===== src/rtl/seq_ctrl_pkg.sv =====
// Shared definitions for the serial pattern-detector controller:
// state encoding, default sizes and the legal-length check.
package seq_ctrl_pkg;

   localparam int unsigned DEF_MAX_LEN = 8;
   localparam int unsigned DEF_CNT_W   = 8;

   typedef enum logic [1:0] {
      StIdle = 2'd0,
      StRun  = 2'd1,
      StDone = 2'd2
   } state_t;

   function automatic logic len_legal(input int unsigned len, input int unsigned max_len);
      return (len >= 1) && (len <= max_len);
   endfunction

endpackage


===== src/rtl/seq_match_core.sv =====
// History shift register, fill counter and masked compare; raises a
// combinational hit when the newest len bits equal the pattern.
module seq_match_core
   import seq_ctrl_pkg::*;
#(
   parameter int unsigned MAX_LEN = DEF_MAX_LEN,
   parameter int unsigned LEN_W   = $clog2(MAX_LEN + 1)
) (
   input  logic               i_clk,
   input  logic               i_reset,
   input  logic               i_clear,
   input  logic               i_en,
   input  logic               i_x_valid,
   input  logic               i_x,
   input  logic [MAX_LEN-1:0] i_pattern,
   input  logic [LEN_W-1:0]   i_len,
   input  logic               i_overlap,
   output logic               o_hit
);

   logic [MAX_LEN-1:0] r_hist;
   logic [LEN_W-1:0]   r_fill;
   logic [MAX_LEN:0]   w_cat;
   logic [MAX_LEN-1:0] w_shift;
   logic [MAX_LEN-1:0] w_mask;
   logic               w_enough;

   assign w_cat    = {r_hist, i_x};
   assign w_shift  = w_cat[MAX_LEN-1:0];
   assign w_enough = ((LEN_W + 1)'(r_fill) + (LEN_W + 1)'(1)) >= (LEN_W + 1)'(i_len);

   always_comb begin
      w_mask = '0;
      for (int i = 0; i < MAX_LEN; i++) begin
         w_mask[i] = (i_len > LEN_W'(i));
      end
   end

   assign o_hit = i_en && i_x_valid && w_enough &&
                  ((w_shift & w_mask) == (i_pattern & w_mask));

   always_ff @(posedge i_clk or posedge i_reset) begin
      if (i_reset) begin
         r_hist <= '0;
         r_fill <= '0;
      end else if (i_clear) begin
         r_hist <= '0;
         r_fill <= '0;
      end else if (i_en && i_x_valid) begin
         r_hist <= w_shift;
         // Non-overlap mode demands len fresh bits before the next match.
         if (o_hit && !i_overlap) begin
            r_fill <= '0;
         end else if (r_fill != LEN_W'(MAX_LEN)) begin
            r_fill <= r_fill + LEN_W'(1);
         end
      end
   end

endmodule


===== src/rtl/seq_detect_ctrl.sv =====
// Programmable serial pattern-detector controller: config registers,
// IDLE/RUN/DONE FSM, saturating match counter and registered outputs.
module seq_detect_ctrl
   import seq_ctrl_pkg::*;
#(
   parameter int unsigned MAX_LEN = DEF_MAX_LEN,
   parameter int unsigned CNT_W   = DEF_CNT_W,
   parameter int unsigned LEN_W   = $clog2(MAX_LEN + 1)
) (
   input  logic               i_clk,
   input  logic               i_reset,
   input  logic               i_cfg_we,
   input  logic [MAX_LEN-1:0] i_cfg_pattern,
   input  logic [LEN_W-1:0]   i_cfg_len,
   input  logic               i_cfg_overlap,
   input  logic [CNT_W-1:0]   i_cfg_target,
   input  logic               i_start,
   input  logic               i_stop,
   input  logic               i_x_valid,
   input  logic               i_x,
   output logic               o_busy,
   output logic               o_match,
   output logic [CNT_W-1:0]   o_match_cnt,
   output logic               o_done,
   output logic               o_cfg_err
);

   state_t             r_state,   w_state_nxt;
   logic [MAX_LEN-1:0] r_pattern, w_pattern_nxt;
   logic [LEN_W-1:0]   r_len,     w_len_nxt;
   logic               r_overlap, w_overlap_nxt;
   logic [CNT_W-1:0]   r_target,  w_target_nxt;
   logic [CNT_W-1:0]   r_cnt,     w_cnt_nxt;
   logic               r_match,   w_match_nxt;
   logic               r_err,     w_err_nxt;
   logic               w_clear;
   logic               w_hit;
   logic               w_we_ok;

   assign w_we_ok = i_cfg_we && len_legal(32'(i_cfg_len), MAX_LEN);

   seq_match_core #(
      .MAX_LEN (MAX_LEN),
      .LEN_W   (LEN_W)
   ) u_core (
      .i_clk     (i_clk),
      .i_reset   (i_reset),
      .i_clear   (w_clear),
      .i_en      (r_state == StRun),
      .i_x_valid (i_x_valid),
      .i_x       (i_x),
      .i_pattern (r_pattern),
      .i_len     (r_len),
      .i_overlap (r_overlap),
      .o_hit     (w_hit)
   );

   always_comb begin
      w_state_nxt   = r_state;
      w_pattern_nxt = r_pattern;
      w_len_nxt     = r_len;
      w_overlap_nxt = r_overlap;
      w_target_nxt  = r_target;
      w_cnt_nxt     = r_cnt;
      w_match_nxt   = 1'b0;
      w_err_nxt     = 1'b0;
      w_clear       = 1'b0;
      unique case (r_state)
         StIdle: begin
            // An illegal write also kills a same-cycle start: one error pulse.
            if (i_cfg_we && !w_we_ok) begin
               w_err_nxt = 1'b1;
            end else begin
               if (w_we_ok) begin
                  w_pattern_nxt = i_cfg_pattern;
                  w_len_nxt     = i_cfg_len;
                  w_overlap_nxt = i_cfg_overlap;
                  w_target_nxt  = i_cfg_target;
               end
               if (i_start) begin
                  if (len_legal(32'(w_len_nxt), MAX_LEN)) begin
                     w_state_nxt = StRun;
                     w_cnt_nxt   = '0;
                     w_clear     = 1'b1;
                  end else begin
                     w_err_nxt = 1'b1;
                  end
               end
            end
         end
         StRun: begin
            w_err_nxt = i_cfg_we;
            if (w_hit) begin
               w_match_nxt = 1'b1;
               if (r_cnt != '1) begin
                  w_cnt_nxt = r_cnt + CNT_W'(1);
               end
            end
            if ((w_hit && (r_target != '0) && (w_cnt_nxt == r_target)) || i_stop) begin
               w_state_nxt = StDone;
            end
         end
         StDone: w_state_nxt = StIdle;
         default: w_state_nxt = StIdle;
      endcase
   end

   always_ff @(posedge i_clk or posedge i_reset) begin
      if (i_reset) begin
         r_state   <= StIdle;
         r_pattern <= '0;
         r_len     <= '0;
         r_overlap <= 1'b0;
         r_target  <= '0;
         r_cnt     <= '0;
         r_match   <= 1'b0;
         r_err     <= 1'b0;
      end else begin
         r_state   <= w_state_nxt;
         r_pattern <= w_pattern_nxt;
         r_len     <= w_len_nxt;
         r_overlap <= w_overlap_nxt;
         r_target  <= w_target_nxt;
         r_cnt     <= w_cnt_nxt;
         r_match   <= w_match_nxt;
         r_err     <= w_err_nxt;
      end
   end

   assign o_busy      = (r_state == StRun);
   assign o_done      = (r_state == StDone);
   assign o_match     = r_match;
   assign o_match_cnt = r_cnt;
   assign o_cfg_err   = r_err;

endmodule

===== config.mk =====
export PLATFORM = ihp-sg13g2
export DESIGN_NAME = seq_detect_ctrl
export DESIGN_NICKNAME = d
export VERILOG_FILES = /design/src/rtl/seq_ctrl_pkg.sv /design/src/rtl/seq_match_core.sv /design/src/rtl/seq_detect_ctrl.sv
export SDC_FILE = /design/constraint.sdc
export NUM_CORES = 1
export LEC_CHECK = 0
export ABC_AREA = 1
export BUFFER_PORTS_ARGS = -buffer_cell sg13g2_buf_2
export CORE_MARGIN = 22
export CORE_UTILIZATION = 57
export DETAILED_ROUTE_END_ITERATION = 7
export HOLD_SLACK_MARGIN = 0.06
export PLACE_DENSITY = 0.78
export SLEW_MARGIN = 20
export SYNTH_ARGS = -nofsm -noshare
export SYNTH_HDL_FRONTEND = slang
export SYNTH_SLANG_ARGS = --single-unit

===== constraint.sdc =====
create_clock -name i_clk -period 2.04 [get_ports i_clk]
set_input_delay 0.306 -clock i_clk [delete_from_list [all_inputs] [get_ports i_clk]]
set_output_delay 0.306 -clock i_clk [all_outputs]
set_load 0.01 [all_outputs]

== After elaboration in Yosys (flattened, before gate mapping) ==
Cells that the tools add are included.

* Add/subtract/negate cells: 3
* Magnitude comparators: 13
* Equal/unequal tests: 10
* Multiplexer cells: 31
* Bitwise operators: 3
* Reduce and logical (&&, ||, !) cells: 23

{| class="wikitable"
|+ Operator list
! operator !! count
|-
| 8-bit two-way mux || 6
|-
| 4-bit two-way mux || 7
|-
| 8-bit AND || 2
|-
| 8-bit equality test || 2
|-
| 4-bit by 3-bit greater-than comparator with 1-bit output, second input constant || 4
|-
| 8-bit case mux with 2 select lines || 1
|-
| 7-bit two-way mux || 2
|-
| 1-bit logical AND || 10
|-
| 1-bit two-way mux || 9
|-
| 8-bit by 1-bit adder with 8-bit output, second input constant || 1
|-
| 4-bit by 1-bit >= comparator with 1-bit output, second input constant || 2
|-
| 4-bit by 1-bit greater-than comparator with 1-bit output, second input constant || 2
|-
| 4-bit by 2-bit greater-than comparator with 1-bit output, second input constant || 2
|-
| 4-bit <= comparator, second input constant || 2
|-
| 2-bit two-way mux || 4
|-
| 2-bit != test, second input constant || 4
|-
| 8-bit != test, second input constant || 1
|-
| 4-bit AND reduction || 2
|-
| 8-bit nonzero test || 1
|-
| 4-bit by 1-bit adder with 5-bit output, second input constant || 1
|-
| 5-bit by 4-bit >= comparator with 1-bit output || 1
|-
| 4-bit by 1-bit adder with 4-bit output, second input constant || 1
|-
| 4-bit != test, second input constant || 1
|-
| 2-bit case mux with 2 select lines || 1
|-
| 11 further kinds || 14
|}

* Flip-flop bits (word level): 44
* Input port bits: 28
* Output and inout bits: 12
* Logic and storage cells: 93

== Logic depth before layout (Yosys ltp) ==
Gate-level depths: netlist of the first run.

* Depth after elaboration: 15
* Depth in mapped cells: 21
* Gate-level depth less buffers: 21

== Modules after synthesis ==
A second synthesis of the first run with hierarchy kept.

* Cells, all modules: 317
* Area, all modules: 4,641.2 sq um

{| class="wikitable"
|+ By module, submodules not included
! module !! instances !! cells an instance !! area an instance (sq um) !! sequential area each (sq um)
|-
| seq_detect_ctrl || 1 || 197 || 3,157.0 || 1,616.6
|-
| seq_match_core || 1 || 120 || 1,484.1 || 538.9
|}

== Worst setup path after synthesis of the first run ==
No wires, ideal clock.

* Path kind: input -> register
* Start: input port i_cfg_len[2]
* End: register u_core.r_hist[4]
* Library setup time: 0.121 ns
* Arrival time: 1.495 ns
* Data required time: 1.919 ns
* Slack: 0.424 ns
* Cell stages on the path: 14
* Buffers on the path: 1
* Cells stage by stage: nor2_1 nand2_1 a21oi_1 nand2_1 nand2_2 nand2_1 o21ai_1 nand3b_1 xor2_1 nand3_1 and2_1 buf_4 nand2_1 o21ai_1

* Word-level cells in the longest chain between the ends: 13
* Elaborated cells between the ends (all ways): 18
* Those cells by class: order compare: 4; mux: 8; reduce/logical: 6

{| class="wikitable"
|+ RTL lines
! element !! RTL line !! text
|-
| from (decl) || seq_detect_ctrl.sv:14 || <nowiki>input logic [LEN_W-1:0] i_cfg_len,</nowiki>
|-
| 4-bit by 1-bit >= comparator with 1-bit output / 4-bit <= comparator (equally long branches) || seq_ctrl_pkg.sv:15 || <nowiki>return (len >= 1) && (len <= max_len);</nowiki>
|-
| 1-bit logical AND || seq_ctrl_pkg.sv:15 ||
|-
| 1-bit logical AND || seq_detect_ctrl.sv:40 || <nowiki>assign w_we_ok = i_cfg_we && len_legal(32'(i_cfg_len), MAX_LEN);</nowiki>
|-
| 4-bit two-way mux || seq_detect_ctrl.sv:74 || <nowiki>if (w_we_ok) begin</nowiki>
|-
| 4-bit two-way mux || seq_detect_ctrl.sv:71 || <nowiki>if (i_cfg_we && !w_we_ok) begin</nowiki>
|-
| 4-bit two-way mux || seq_detect_ctrl.sv:68 || <nowiki>unique case (r_state)</nowiki>
|-
| 4-bit by 1-bit >= comparator with 1-bit output / 4-bit <= comparator (equally long branches) || seq_ctrl_pkg.sv:15 ||
|-
| 1-bit logical AND || seq_ctrl_pkg.sv:15 ||
|-
| 1-bit two-way mux || seq_detect_ctrl.sv:81 || <nowiki>if (len_legal(32'(w_len_nxt), MAX_LEN)) begin</nowiki>
|-
| 1-bit two-way mux || seq_detect_ctrl.sv:80 || <nowiki>if (i_start) begin</nowiki>
|-
| 1-bit two-way mux * || seq_detect_ctrl.sv:71 ||
|-
| 1-bit two-way mux * || seq_detect_ctrl.sv:68 ||
|-
| 7-bit two-way mux / 2-bit nonzero test (equally long branches) || - ||
|-
| to (signal assigned) || seq_match_core.sv:50 || <nowiki>r_hist <= w_shift;</nowiki>
|-
| to (decl) || seq_match_core.sv:21 || <nowiki>logic [MAX_LEN-1:0] r_hist;</nowiki>
|}

Mark *: on every way between the ends. The rest lies on a longest branch, timed or not. The select of a mux whose other input is x is not followed.
A chain may end at the register's enable or synchronous reset.

== Worst setup path in the final report of the first run ==
* Start: register u_core.r_fill[1]
* End: register r_state[1]

* Word-level cells in the longest chain between the ends: 11
* Elaborated cells between the ends (all ways): 12
* Those cells by class: add/sub: 1; order compare: 1; eq/ne: 2; mux: 2; reduce/logical: 6

{| class="wikitable"
|+ RTL lines
! element !! RTL line !! text
|-
| from (decl) || seq_match_core.sv:22 || <nowiki>logic [LEN_W-1:0] r_fill;</nowiki>
|-
| from (signal assigned) || seq_match_core.sv:55 || <nowiki>r_fill <= r_fill + LEN_W'(1);</nowiki>
|-
| 4-bit by 1-bit adder with 5-bit output * || seq_match_core.sv:30 || <nowiki>assign w_enough = ((LEN_W + 1)'(r_fill) + (LEN_W + 1)'(1)) >= (LEN_W + 1)'(i_len);</nowiki>
|-
| 5-bit by 4-bit >= comparator with 1-bit output * || seq_match_core.sv:30 ||
|-
| 1-bit logical AND * (2 in a row) || seq_match_core.sv:39 || <nowiki>assign o_hit = i_en && i_x_valid && w_enough &&</nowiki>
|-
| 8-bit two-way mux || seq_detect_ctrl.sv:93 || <nowiki>if (w_hit) begin</nowiki>
|-
| 8-bit two-way mux || seq_detect_ctrl.sv:68 ||
|-
| 8-bit equality test || seq_detect_ctrl.sv:99 || <nowiki>if ((w_hit && (r_target != '0) && (w_cnt_nxt == r_target)) || i_stop) begin</nowiki>
|-
| 1-bit logical AND * || seq_detect_ctrl.sv:99 ||
|-
| 1-bit logical OR * || seq_detect_ctrl.sv:99 ||
|-
| 2-bit != test (no line) * || - ||
|-
| 4-bit AND reduction (no line) * || - ||
|-
| to (signal assigned) || seq_detect_ctrl.sv:110 || <nowiki>r_state <= StIdle;</nowiki>
|-
| to (signal assigned) || seq_detect_ctrl.sv:119 || <nowiki>r_state <= w_state_nxt;</nowiki>
|-
| to (decl) || seq_detect_ctrl.sv:28 || <nowiki>state_t r_state, w_state_nxt;</nowiki>
|}

Marked as above.

==> flow_metrics.env, run 1 <==
export IMPL_cp_required_ps=2140
export IMPL_cp_data_arrival_time_ps=1800
export IMPL_ctsHoldBuffers=0
export IMPL_gp_congestion=0.5057
export IMPL_ys_warn_count=1
export IMPL_drt_initial_drc_count=109
export IMPL_clock_latency_ps=230
export IMPL_crit_slowest_cell="dfrbpq_1"
export IMPL_power_leakage_uw=0.1886
export IMPL_fin_crit_sh_pct=83.21
export IMPL_drc_errors=0
export IMPL_grt_pass1_vias=2171
export IMPL_synth_fp_nets=352
export IMPL_slowest_delay_ps=230
export IMPL_clock_sinks=44
export IMPL_status="complete, no violations"
export IMPL_rows=23
export IMPL_ctsResizeCount=0
export IMPL_place_port_buffers=39
export IMPL_fin_crit_ps=1697
export IMPL_syn2layout_area_growth_pct=12.51
export IMPL_start_util_pct=58.65
export IMPL_crit_fanout=5
export IMPL_grt_pass1_wl_um=12640
export IMPL_cts_setup_buffers=0
export IMPL_fmax_mhz=589.1
export IMPL_final_common_cell="nand2_1"
export IMPL_post_drt_via_cell_ratio=5.706
export IMPL_synth_seq_cells=44
export IMPL_irDropWorstVdd_mv=7.921
export IMPL_coreArea_um2=7762
export IMPL_synth_top_cell_by_area="dfrbpq_1"
export IMPL_nFillCells=405
export IMPL_final_cell_mix="88 x nand2_1, 46 x inv_1, 44 x dfrbpq_1"
export IMPL_die_w_um=133.4
export IMPL_crit_chain="nand3_1, nand2_1, nor2_1, nor2_1, nand2_1, nand2_1, nand2_2, nor3_2, nand3_1, nand2_1, nand3_1, nand2b_1, nand2_2, nor2_2, nand2_2, a21oi_1"
export IMPL_crit_path_frequent_cell="nand2_1"
export IMPL_syn_area_per_cell_um2=14.05
export IMPL_cts_buffer_depth=2
export IMPL_netlist_top_cells_area="dfrbpq_1 47%, nand2_1 14%, o21ai_1 6.0%"
export IMPL_io_pins=40
export IMPL_worst_pin_slew_ps=330.8
export IMPL_synth_ff_type="dfrbpq_1"
export IMPL_path_class="reg -> reg"
export IMPL_netlist_area_um2=4552
export IMPL_setup_viol=0
export IMPL_drtPass1Iterations=4
export IMPL_overflow=0
export IMPL_yosysUniqueCellTypes=25
export IMPL_multi_input_area_um2=2121
export IMPL_min_path_type="in -> reg"
export IMPL_htree_levels=3
export IMPL_r2r_cells=16
export IMPL_antenna_left=0
export IMPL_nNetsFinal=411
export IMPL_cts_tree="built"
export IMPL_final_hold_violation_count=0
export IMPL_synthCells=324
export IMPL_grt_max_degree=9
export IMPL_diodes=0
export IMPL_hpwlAfterDp_um=6508
export IMPL_cap_violations=0
export IMPL_clk_root_buffer_cell="buf_4"
export IMPL_grt_setup_unrepaired="false"
export IMPL_seq_area_um2=2156
export IMPL_clkTransAtPathRegs_ps=50
export IMPL_finClkSkew_ps=7.633
export IMPL_die_h_um=133.4
export IMPL_relSlewSlack_pct=86.81
export IMPL_cp_start_kind="flip-flop"
export IMPL_vias=2197
export IMPL_antenna_found_initial=0
export IMPL_hold_path_depth=3
export IMPL_ys_seq_area_share_pct=47.35
export IMPL_fin_util_pct=65.99
export IMPL_cts_buffers=9
export IMPL_drv_fanout=0
export IMPL_die_area_um2=17790
export IMPL_grt_usage_pct=6.486
export IMPL_worstSetupEndpointType="flip-flop"
export IMPL_holdWs_ps=253.1
export IMPL_yosysTopAreaCellShare_pct=47.35
export IMPL_slew_violations=0
export IMPL_nWellTaps=0
export IMPL_layout_drive_gt1_share_pct=17.40
export IMPL_wl_per_cell_um=20.53
export IMPL_power_density_nw_per_um2=561.7
export IMPL_setup_tns_ps=0
export IMPL_wl_um=7905
## final timing paths
path | from | endpoint | slack, ps
setup / recovery | u_core.r_fill[1] | r_state[1] | 340
hold / removal | i_cfg_target[6] | r_target[6] | 250
setup reg to reg | u_core.r_fill[1] | r_state[1] | 340
hold reg to reg | u_core.r_fill[3] | u_core.r_fill[3] | 310
max in group asynchronous | i_reset | r_len[0] | 1150
min in group asynchronous | i_reset | o_match_cnt[1] | 420
## per-stage QoR
stage / area (µm²) / total power [µW] / setup WS [ps] / instances
after floorplan: 4552 / 2317 / 423.6 / 324
after global placement: 4970 / 2518 / 300.2 / 372
after CTS: 5122 / 2901 / 345.6 / 385
final: 5122 / 2877 / 342.5 / 385
after detailed placement: 4970 / 2545 / 122.0 / 372
after global routing: 5122 / 3064 / 138.9 / 385
## power by group
part | total [µW] | switching [µW] | internal [µW]
Sequential | 1700 | 145 | 1550
Combinational | 823 | 468 | 355
Clock | 355 | 187 | 168
Total | 2880 | 800 | 2080
## worst max-delay path, delay by kind of cell, from the launching register on
family | cells | cell delay, ps
AO/OA/AOI/OAI | 1 | 70
AND/OR/NAND/NOR | 15 | 1260
flip-flops | 1 | 230
## area by class of cell
class | instances | share of cell area, %
Sequential cell | 44 | 42.08
Multi-Input combinational cell | 233 | 41.41
Timing Repair Buffer | 51 | 8.714
Inverter | 44 | 4.818
Clock buffer | 9 | 2.550
Clock inverter | 4 | 0.4251
## sequential cells by signal (all words and copies together) (netlist names)
signal,count
o_cfg_err,1
u_core.r_fill,4
r_pattern,8
r_overlap,1
o_match,1
u_core.r_hist,7
r_len,4
o_match_cnt,8
r_target,8
r_state,2
## kinds of logic after synthesis
logic type / Yosys count / synth area share, %
xor gates and xnor gates: 8 / 2.551
AOI/OAI and AO/OA: 45 / 9.207
DFF: 44 / 47.35
buffers and inverters: 47 / 6.058
muxes: 12 / 4.783
and+or+nand+nor: 168 / 30.05
## routing by layer
layer / vias to the layer above / track usage (%) / routed length [µm]
Metal4: 0 / 0 / 288
Metal5: - / 0 / 0
Metal1: 1192 / - / -
Metal3: 55 / 10.69 / 3747
Metal2: 950 / 15.89 / 3869
## synthesized netlist by cell type (all sizes together), types with 4 or more instances
library cell	n
dfrbpq	44
o21ai	30
nand4	4
mux2	12
xor2	7
nand2	96
nand3	22
nor2	27
inv	44
a21oi	15
nand2b	5
nor2b	5
Note: power is estimated with default switching activity, not from simulation.
==> run 2: changes to the inputs <==
--- a/config.mk
+++ b/config.mk
@@ -8,10 +8,10 @@
 export ABC_AREA = 1
 export BUFFER_PORTS_ARGS = -buffer_cell sg13g2_buf_2
 export CORE_MARGIN = 22
-export CORE_UTILIZATION = 57
+export CORE_UTILIZATION = 52
 export DETAILED_ROUTE_END_ITERATION = 7
 export HOLD_SLACK_MARGIN = 0.06
-export PLACE_DENSITY = 0.78
+export PLACE_DENSITY = 0.75
 export SLEW_MARGIN = 20
 export SYNTH_ARGS = -nofsm -noshare
 export SYNTH_HDL_FRONTEND = slang
==> constraint.sdc (replaced) <==
create_clock -name i_clk -period 1.5 [get_ports i_clk]
set_input_delay 0.225 -clock i_clk [delete_from_list [all_inputs] [get_ports i_clk]]
set_output_delay 0.225 -clock i_clk [all_outputs]
set_load 0.01 [all_outputs]
==> run 2 against run 1 <==
  * The flow now finishes with violations (negative setup slack)
  * Sequential power rose by 38%
  * Flip-flop and latch count unchanged
  * Hold slack worse by 83 ps
  * Non-clock buffer count grew 90
  * Final cell count increased by 24%
  * Cell area up 20%
  * Power grew 52%
  * Critical path depth unchanged
  * Largest power group unchanged
  * Combinational power is 85% higher
  * Worst setup slack worse by 490 ps
  * Fmax is 3.1% higher
==> flow_metrics.env, run 2 (synthesis gave the netlist of run 1 again) <==
export IMPL_status="finished with violations"
export IMPL_failed_checks="negative setup slack"
export IMPL_drc_errors=0
export IMPL_wl_um=9722
export IMPL_cts_buffer_depth=2
export IMPL_drtPass1Iterations=4
export IMPL_ctsHoldBuffers=0
export IMPL_finClkSkew_ps=7.259
export IMPL_fin_ws_ps=-146.6
export IMPL_clock_sinks=44
export IMPL_die_w_um=137.6
export IMPL_antenna_found_initial=0
export IMPL_clock_latency_ps=230
export IMPL_clk_root_buffer_cell="buf_4"
export IMPL_min_path_type="in -> reg"
export IMPL_grt_max_degree=9
export IMPL_postLayoutCellArea_um2=6122
export IMPL_die_h_um=137.6
export IMPL_syn2layout_area_growth_pct=34.48
export IMPL_place_port_buffers=39
export IMPL_reg2reg_from="u_core.r_fill[1]"
export IMPL_layout_drive_gt1_share_pct=28.24
export IMPL_clkTransAtPathRegs_ps=50
export IMPL_cp_start_kind="flip-flop"
export IMPL_diodes=0
export IMPL_wl_per_cell_um=20.34
export IMPL_coreArea_um2=8448
export IMPL_drv_fanout=0
export IMPL_worstSetupEndpointType="flip-flop"
export IMPL_fin_crit_sh_pct=109.8
export IMPL_fin_crit_ps=1647
export IMPL_grt_pass1_wl_um=15110
export IMPL_path_class="reg -> reg"
export IMPL_drt_initial_drc_count=142
export IMPL_fmax_mhz=607.3
export IMPL_setup_viol=6
export IMPL_grt_pass1_vias=2529
export IMPL_io_pins=40
export IMPL_power_density_nw_per_um2=714.7
export IMPL_cts_buffers=9
export IMPL_grt_usage_pct=6.973
export IMPL_irDropWorstVdd_mv=16.56
export IMPL_cap_violations=0
export IMPL_cp_data_arrival_time_ps=1770
export IMPL_seq_area_um2=2168
export IMPL_holdWs_ps=169.9
export IMPL_multi_input_area_um2=2302
export IMPL_start_util_pct=53.89
export IMPL_post_drt_via_cell_ratio=5.339
export IMPL_vias=2552
export IMPL_gp_congestion=0.5000
export IMPL_crit_start="u_core.r_fill[1]"
export IMPL_nNetsFinal=501
export IMPL_overflow=0
export IMPL_hp_start="i_cfg_target[7]"
export IMPL_cts_tree="built"
export IMPL_power_leakage_uw=0.1880
export IMPL_grt_setup_unrepaired="true"
export IMPL_rows=24
export IMPL_final_cell_mix="91 x buf_1, 60 x nand2_1, 47 x buf_2"
export IMPL_p_total_uw=4375
export IMPL_hpwlAfterDp_um=7389
export IMPL_htree_levels=3
export IMPL_slew_violations=0
export IMPL_cp_required_ps=1620
export IMPL_worst_pin_slew_ps=230.9
export IMPL_antenna_left=0
export IMPL_final_common_cell="buf_1"
export IMPL_nWellTaps=0
export IMPL_crit_fanout=5
export IMPL_placed_cell_area_um2=5559
export IMPL_die_area_um2=18920
export IMPL_relSlewSlack_pct=90.79
export IMPL_nFillCells=382
export IMPL_final_hold_violation_count=0
run 2: timing repair:
action,4_1_cts,5_1_grt
endpoints found under the setup margin,2,21
gates resized for setup,22,38
pin swaps,9,29
setup buffers,16,7
cloned,0,0
run 2: final cells by class:
class	count	area share (%)
flip-flops and latches	44	35.42
repair buffers	141	19.92
clock inverters	4	0.3557
inverters	44	4.209
clock buffers	12	2.490
multi-input cells	233	37.61
run 2: metal layers:
metal	vias to the layer above	part of all wire (%)	wire length, µm	global-route usage, %
Metal2	1089	50	4829	17.33
Metal4	0	5.4	525	0
Metal1	1376	-	-	-
Metal5	-	0	0	0
Metal3	87	45	4367	11.29
run 2: worst max-delay path, stage by stage (launching register included):
cell and delay, ps:
dfrbpq_2 220, nand3_1 140, nand2_2 80, nor2_2 50
nor2_2 70, nand2_2 70, a21oi_2 130, buf_1 110
nand2_2 60, o21ai_1 130, nand3_1 100, nand2_1 50
nand3_1 90, nor2_2 80, nand2_2 80, nand2_2 40
nand2_2 40
run 2: power by group:
part / total (µW) / switching (µW) / internal [µW]
logic: 1520 / 817 / 702
clock network: 521 / 270 / 251
registers: 2340 / 207 / 2130
total: 4380 / 1290 / 3080
run 2: final timing paths:
path,slack (ps),end,cells after the start
min,170,r_target[7],3
min in group asynchronous,390,r_state[1],2
min reg2reg,310,u_core.r_fill[3],2
max,-150,r_state[0],16
max in group asynchronous,810,u_core.r_hist[4],4
max reg2reg,-150,r_state[0],16
run 2: metrics by stage:
| stage | utilization (%) | setup TNS [ps] | worst slack [ps] | instances |
|---|---|---|---|---|
| floorplan | - | -72.73 | -41.61 | 324 |
| detailed placement | 65.81 | -2520 | -153.4 | 442 |
| finish | 72.47 | -453.2 | -146.6 | 478 |
| global route | 72.47 | -1216 | -235.0 | 478 |
| global placement | 65.81 | -1437 | -95.33 | 442 |
| CTS | 70.15 | -61.52 | -35.15 | 474 |
==> run 3: changes to the inputs <==
--- a/config.mk
+++ b/config.mk
@@ -16,3 +16,4 @@
 export SYNTH_ARGS = -nofsm -noshare
 export SYNTH_HDL_FRONTEND = slang
 export SYNTH_SLANG_ARGS = --single-unit
+export TNS_END_PERCENT = 20
==> run 3 against run 2 <==
  * The flow still finishes with violations (negative setup slack)
  * Flip-flop and latch count stayed put
  * Cell area up 2.0%
  * Critical path depth grew 1
  * Global-route usage up 0.69 points
  * Core utilization grew 1.5 points
  * Via count rose by 6.7%
  * Combinational power about the same
  * Die area unchanged
  * Critical path type unchanged
==> flow_metrics.env, run 3 (synthesis gave the netlist of run 1 again) <==
export IMPL_grt_setup_unrepaired="true"
export IMPL_crit_path_frequent_cell="nand2_2"
export IMPL_power_leakage_uw=0.1822
export IMPL_final_common_cell="buf_1"
export IMPL_wl_metal2_um=5508
export IMPL_ctsHoldBuffers=0
export IMPL_grt_pass1_vias=2680
export IMPL_gp_congestion=0.4990
export IMPL_fin_util_pct=73.93
export IMPL_final_hold_violation_count=0
export IMPL_cts_tree="built"
export IMPL_drtPass1Iterations=4
export IMPL_min_path_type="in -> reg"
export IMPL_crit_slowest_cell="dfrbpq_2"
export IMPL_syn2layout_area_growth_pct=37.19
export IMPL_wl_um=10700
export IMPL_diodes=0
export IMPL_cap_violations=0
export IMPL_nWellTaps=0
export IMPL_start_util_pct=53.89
export IMPL_holdWs_ps=171.0
export IMPL_crit_chain="nand3_1, nand2_2, buf_1, buf_1, a21oi_2, nand2_2, nand2_2, nor2_2, buf_1, nand2_2, nand2_2, nand3_1, nor2b_1, nand3_1, nor2_2, nand2_2, a21oi_1"
export IMPL_rows=24
export IMPL_antenna_left=0
export IMPL_p_total_uw=4351
export IMPL_layout_drive_gt1_share_pct=24.95
export IMPL_path_class="reg -> reg"
export IMPL_r2r_cells=17
export IMPL_wl_metal4_um=595
export IMPL_cp_start_kind="flip-flop"
export IMPL_slowest_delay_ps=220
export IMPL_hpwlAfterDp_um=7821
export IMPL_fin_crit_sh_pct=118.0
export IMPL_cts_buffers=9
export IMPL_nFillCells=385
export IMPL_multi_input_area_um2=2241
export IMPL_vias=2723
export IMPL_reg2reg_from="u_core.r_fill[1]"
export IMPL_post_place_ws_ps=-211.7
export IMPL_finClkSkew_ps=7.841
export IMPL_critPathBufInv=3
export IMPL_clkTransAtPathRegs_ps=50
export IMPL_place_port_buffers=39
export IMPL_crit_fanout=5
export IMPL_clk_root_buffer_cell="buf_4"
export IMPL_io_pins=40
export IMPL_drv_fanout=0
export IMPL_cp_data_arrival_time_ps=1870
export IMPL_drc_errors=0
export IMPL_reg2reg_slack_ps=-270
export IMPL_grt_pass1_wl_um=16390
export IMPL_die_area_um2=18920
export IMPL_post_drt_via_cell_ratio=5.523
export IMPL_seq_area_um2=2165
export IMPL_placed_cell_area_um2=5568
export IMPL_timing_rr_end="r_state[1]"
export IMPL_worst_pin_slew_ps=223.0
export IMPL_relSlewSlack_pct=91.11
export IMPL_antenna_found_initial=0
export IMPL_setup_viol=11
export IMPL_grt_max_degree=9
export IMPL_wl_per_cell_um=21.70
export IMPL_fin_ws_ps=-269.7
export IMPL_slew_violations=0
export IMPL_fin_crit_ps=1770
export IMPL_clock_latency_ps=230
export IMPL_clock_sinks=44
export IMPL_critPathTopFamily="simple AND/OR/NAND/NOR gates"
export IMPL_failed_checks="negative setup slack"
export IMPL_die_w_um=137.6
export IMPL_cp_required_ps=1610
export IMPL_cts_buffer_depth=2
export IMPL_coreArea_um2=8448
export IMPL_nNetsFinal=519
export IMPL_wl_metal3_um=4554
export IMPL_htree_levels=3
export IMPL_grt_usage_pct=7.667
export IMPL_die_h_um=137.6
export IMPL_cp_depth=17
export IMPL_final_cell_mix="100 x buf_1, 69 x nand2_1, 47 x buf_2"
export IMPL_postLayoutCellArea_um2=6245
export IMPL_worstSetupEndpointType="flip-flop"
export IMPL_status="finished with violations"
export IMPL_irDropWorstVdd_mv=9.283
export IMPL_overflow=0
export IMPL_drt_initial_drc_count=175
export IMPL_fmax_mhz=565.1
export IMPL_worstSetupEndpoint="r_state[1]"
export IMPL_power_density_nw_per_um2=696.8
export IMPL_crit_start="u_core.r_fill[1]"
[run 3: cell types whose count changed in the layout (fill, tap and decap cells not counted), moves of 2 or more]
cell	previous run	this run
buf_1	91	100
nand2_1	60	69
nand2_2	36	27
buf_8	4	12
nor2_1	16	19
nor2_2	11	8
dfrbpq_1	37	39
dfrbpq_2	7	5
nor2b_1	2	4
nor2b_2	3	1
[run 3: worst min-delay path, cell delays in order]
cell	delay, ps
buf_2	50
nor2_1	30
a21oi_1	30
[run 3: per-stage QoR]
step                setup TNS [ps]  cells
finish                       -1506    493
global route                 -3326    493
CTS                         -219.6    490
floorplan                   -359.7    324
detailed placement           -3842    450
global placement             -2326    450
[run 3: cell type report]
type	instances	area share (%)
clock buffer	9	2.092
clock inverter	4	0.3486
inverter	44	4.038
multi-input combinational	233	35.88
sequential	44	34.66
timing repair buffer	159	22.98
[run 3: power by group]
group          internal [µW]  switching, µW
Clock                    228            261
Combinational            689            853
Sequential              2120            196
[run 3: how the worst min path moves through the flow]
stage                     start               end  cells after the start
2_1_floorplan  u_core.r_fill[3]  u_core.r_fill[3]                      2
3_3_place_gp   u_core.r_fill[3]  u_core.r_fill[3]                      2
3_5_place_dp   u_core.r_fill[3]  u_core.r_fill[3]                      2
4_1_cts         i_cfg_target[1]       r_target[1]                      3
5_1_grt         i_cfg_target[3]       r_target[3]                      3
6_report        i_cfg_target[1]       r_target[1]                      3
[run 3: timing repair]
action,CTS,global route
endpoints found under the setup margin,2,22
resized for setup,29,28
endpoints found under the hold margin,0,0
pin swaps,17,17
setup buffers,27,10
[run 3: per-layer routing]
metal / track usage [%] / up-vias / part of all wire (%)
Metal1: - / 1414 / -
Metal2: 20.00 / 1225 / 51
Metal5: 0 / - / 0.36
Metal3: 11.60 / 81 / 43
Metal4: 0.1467 / 3 / 5.6
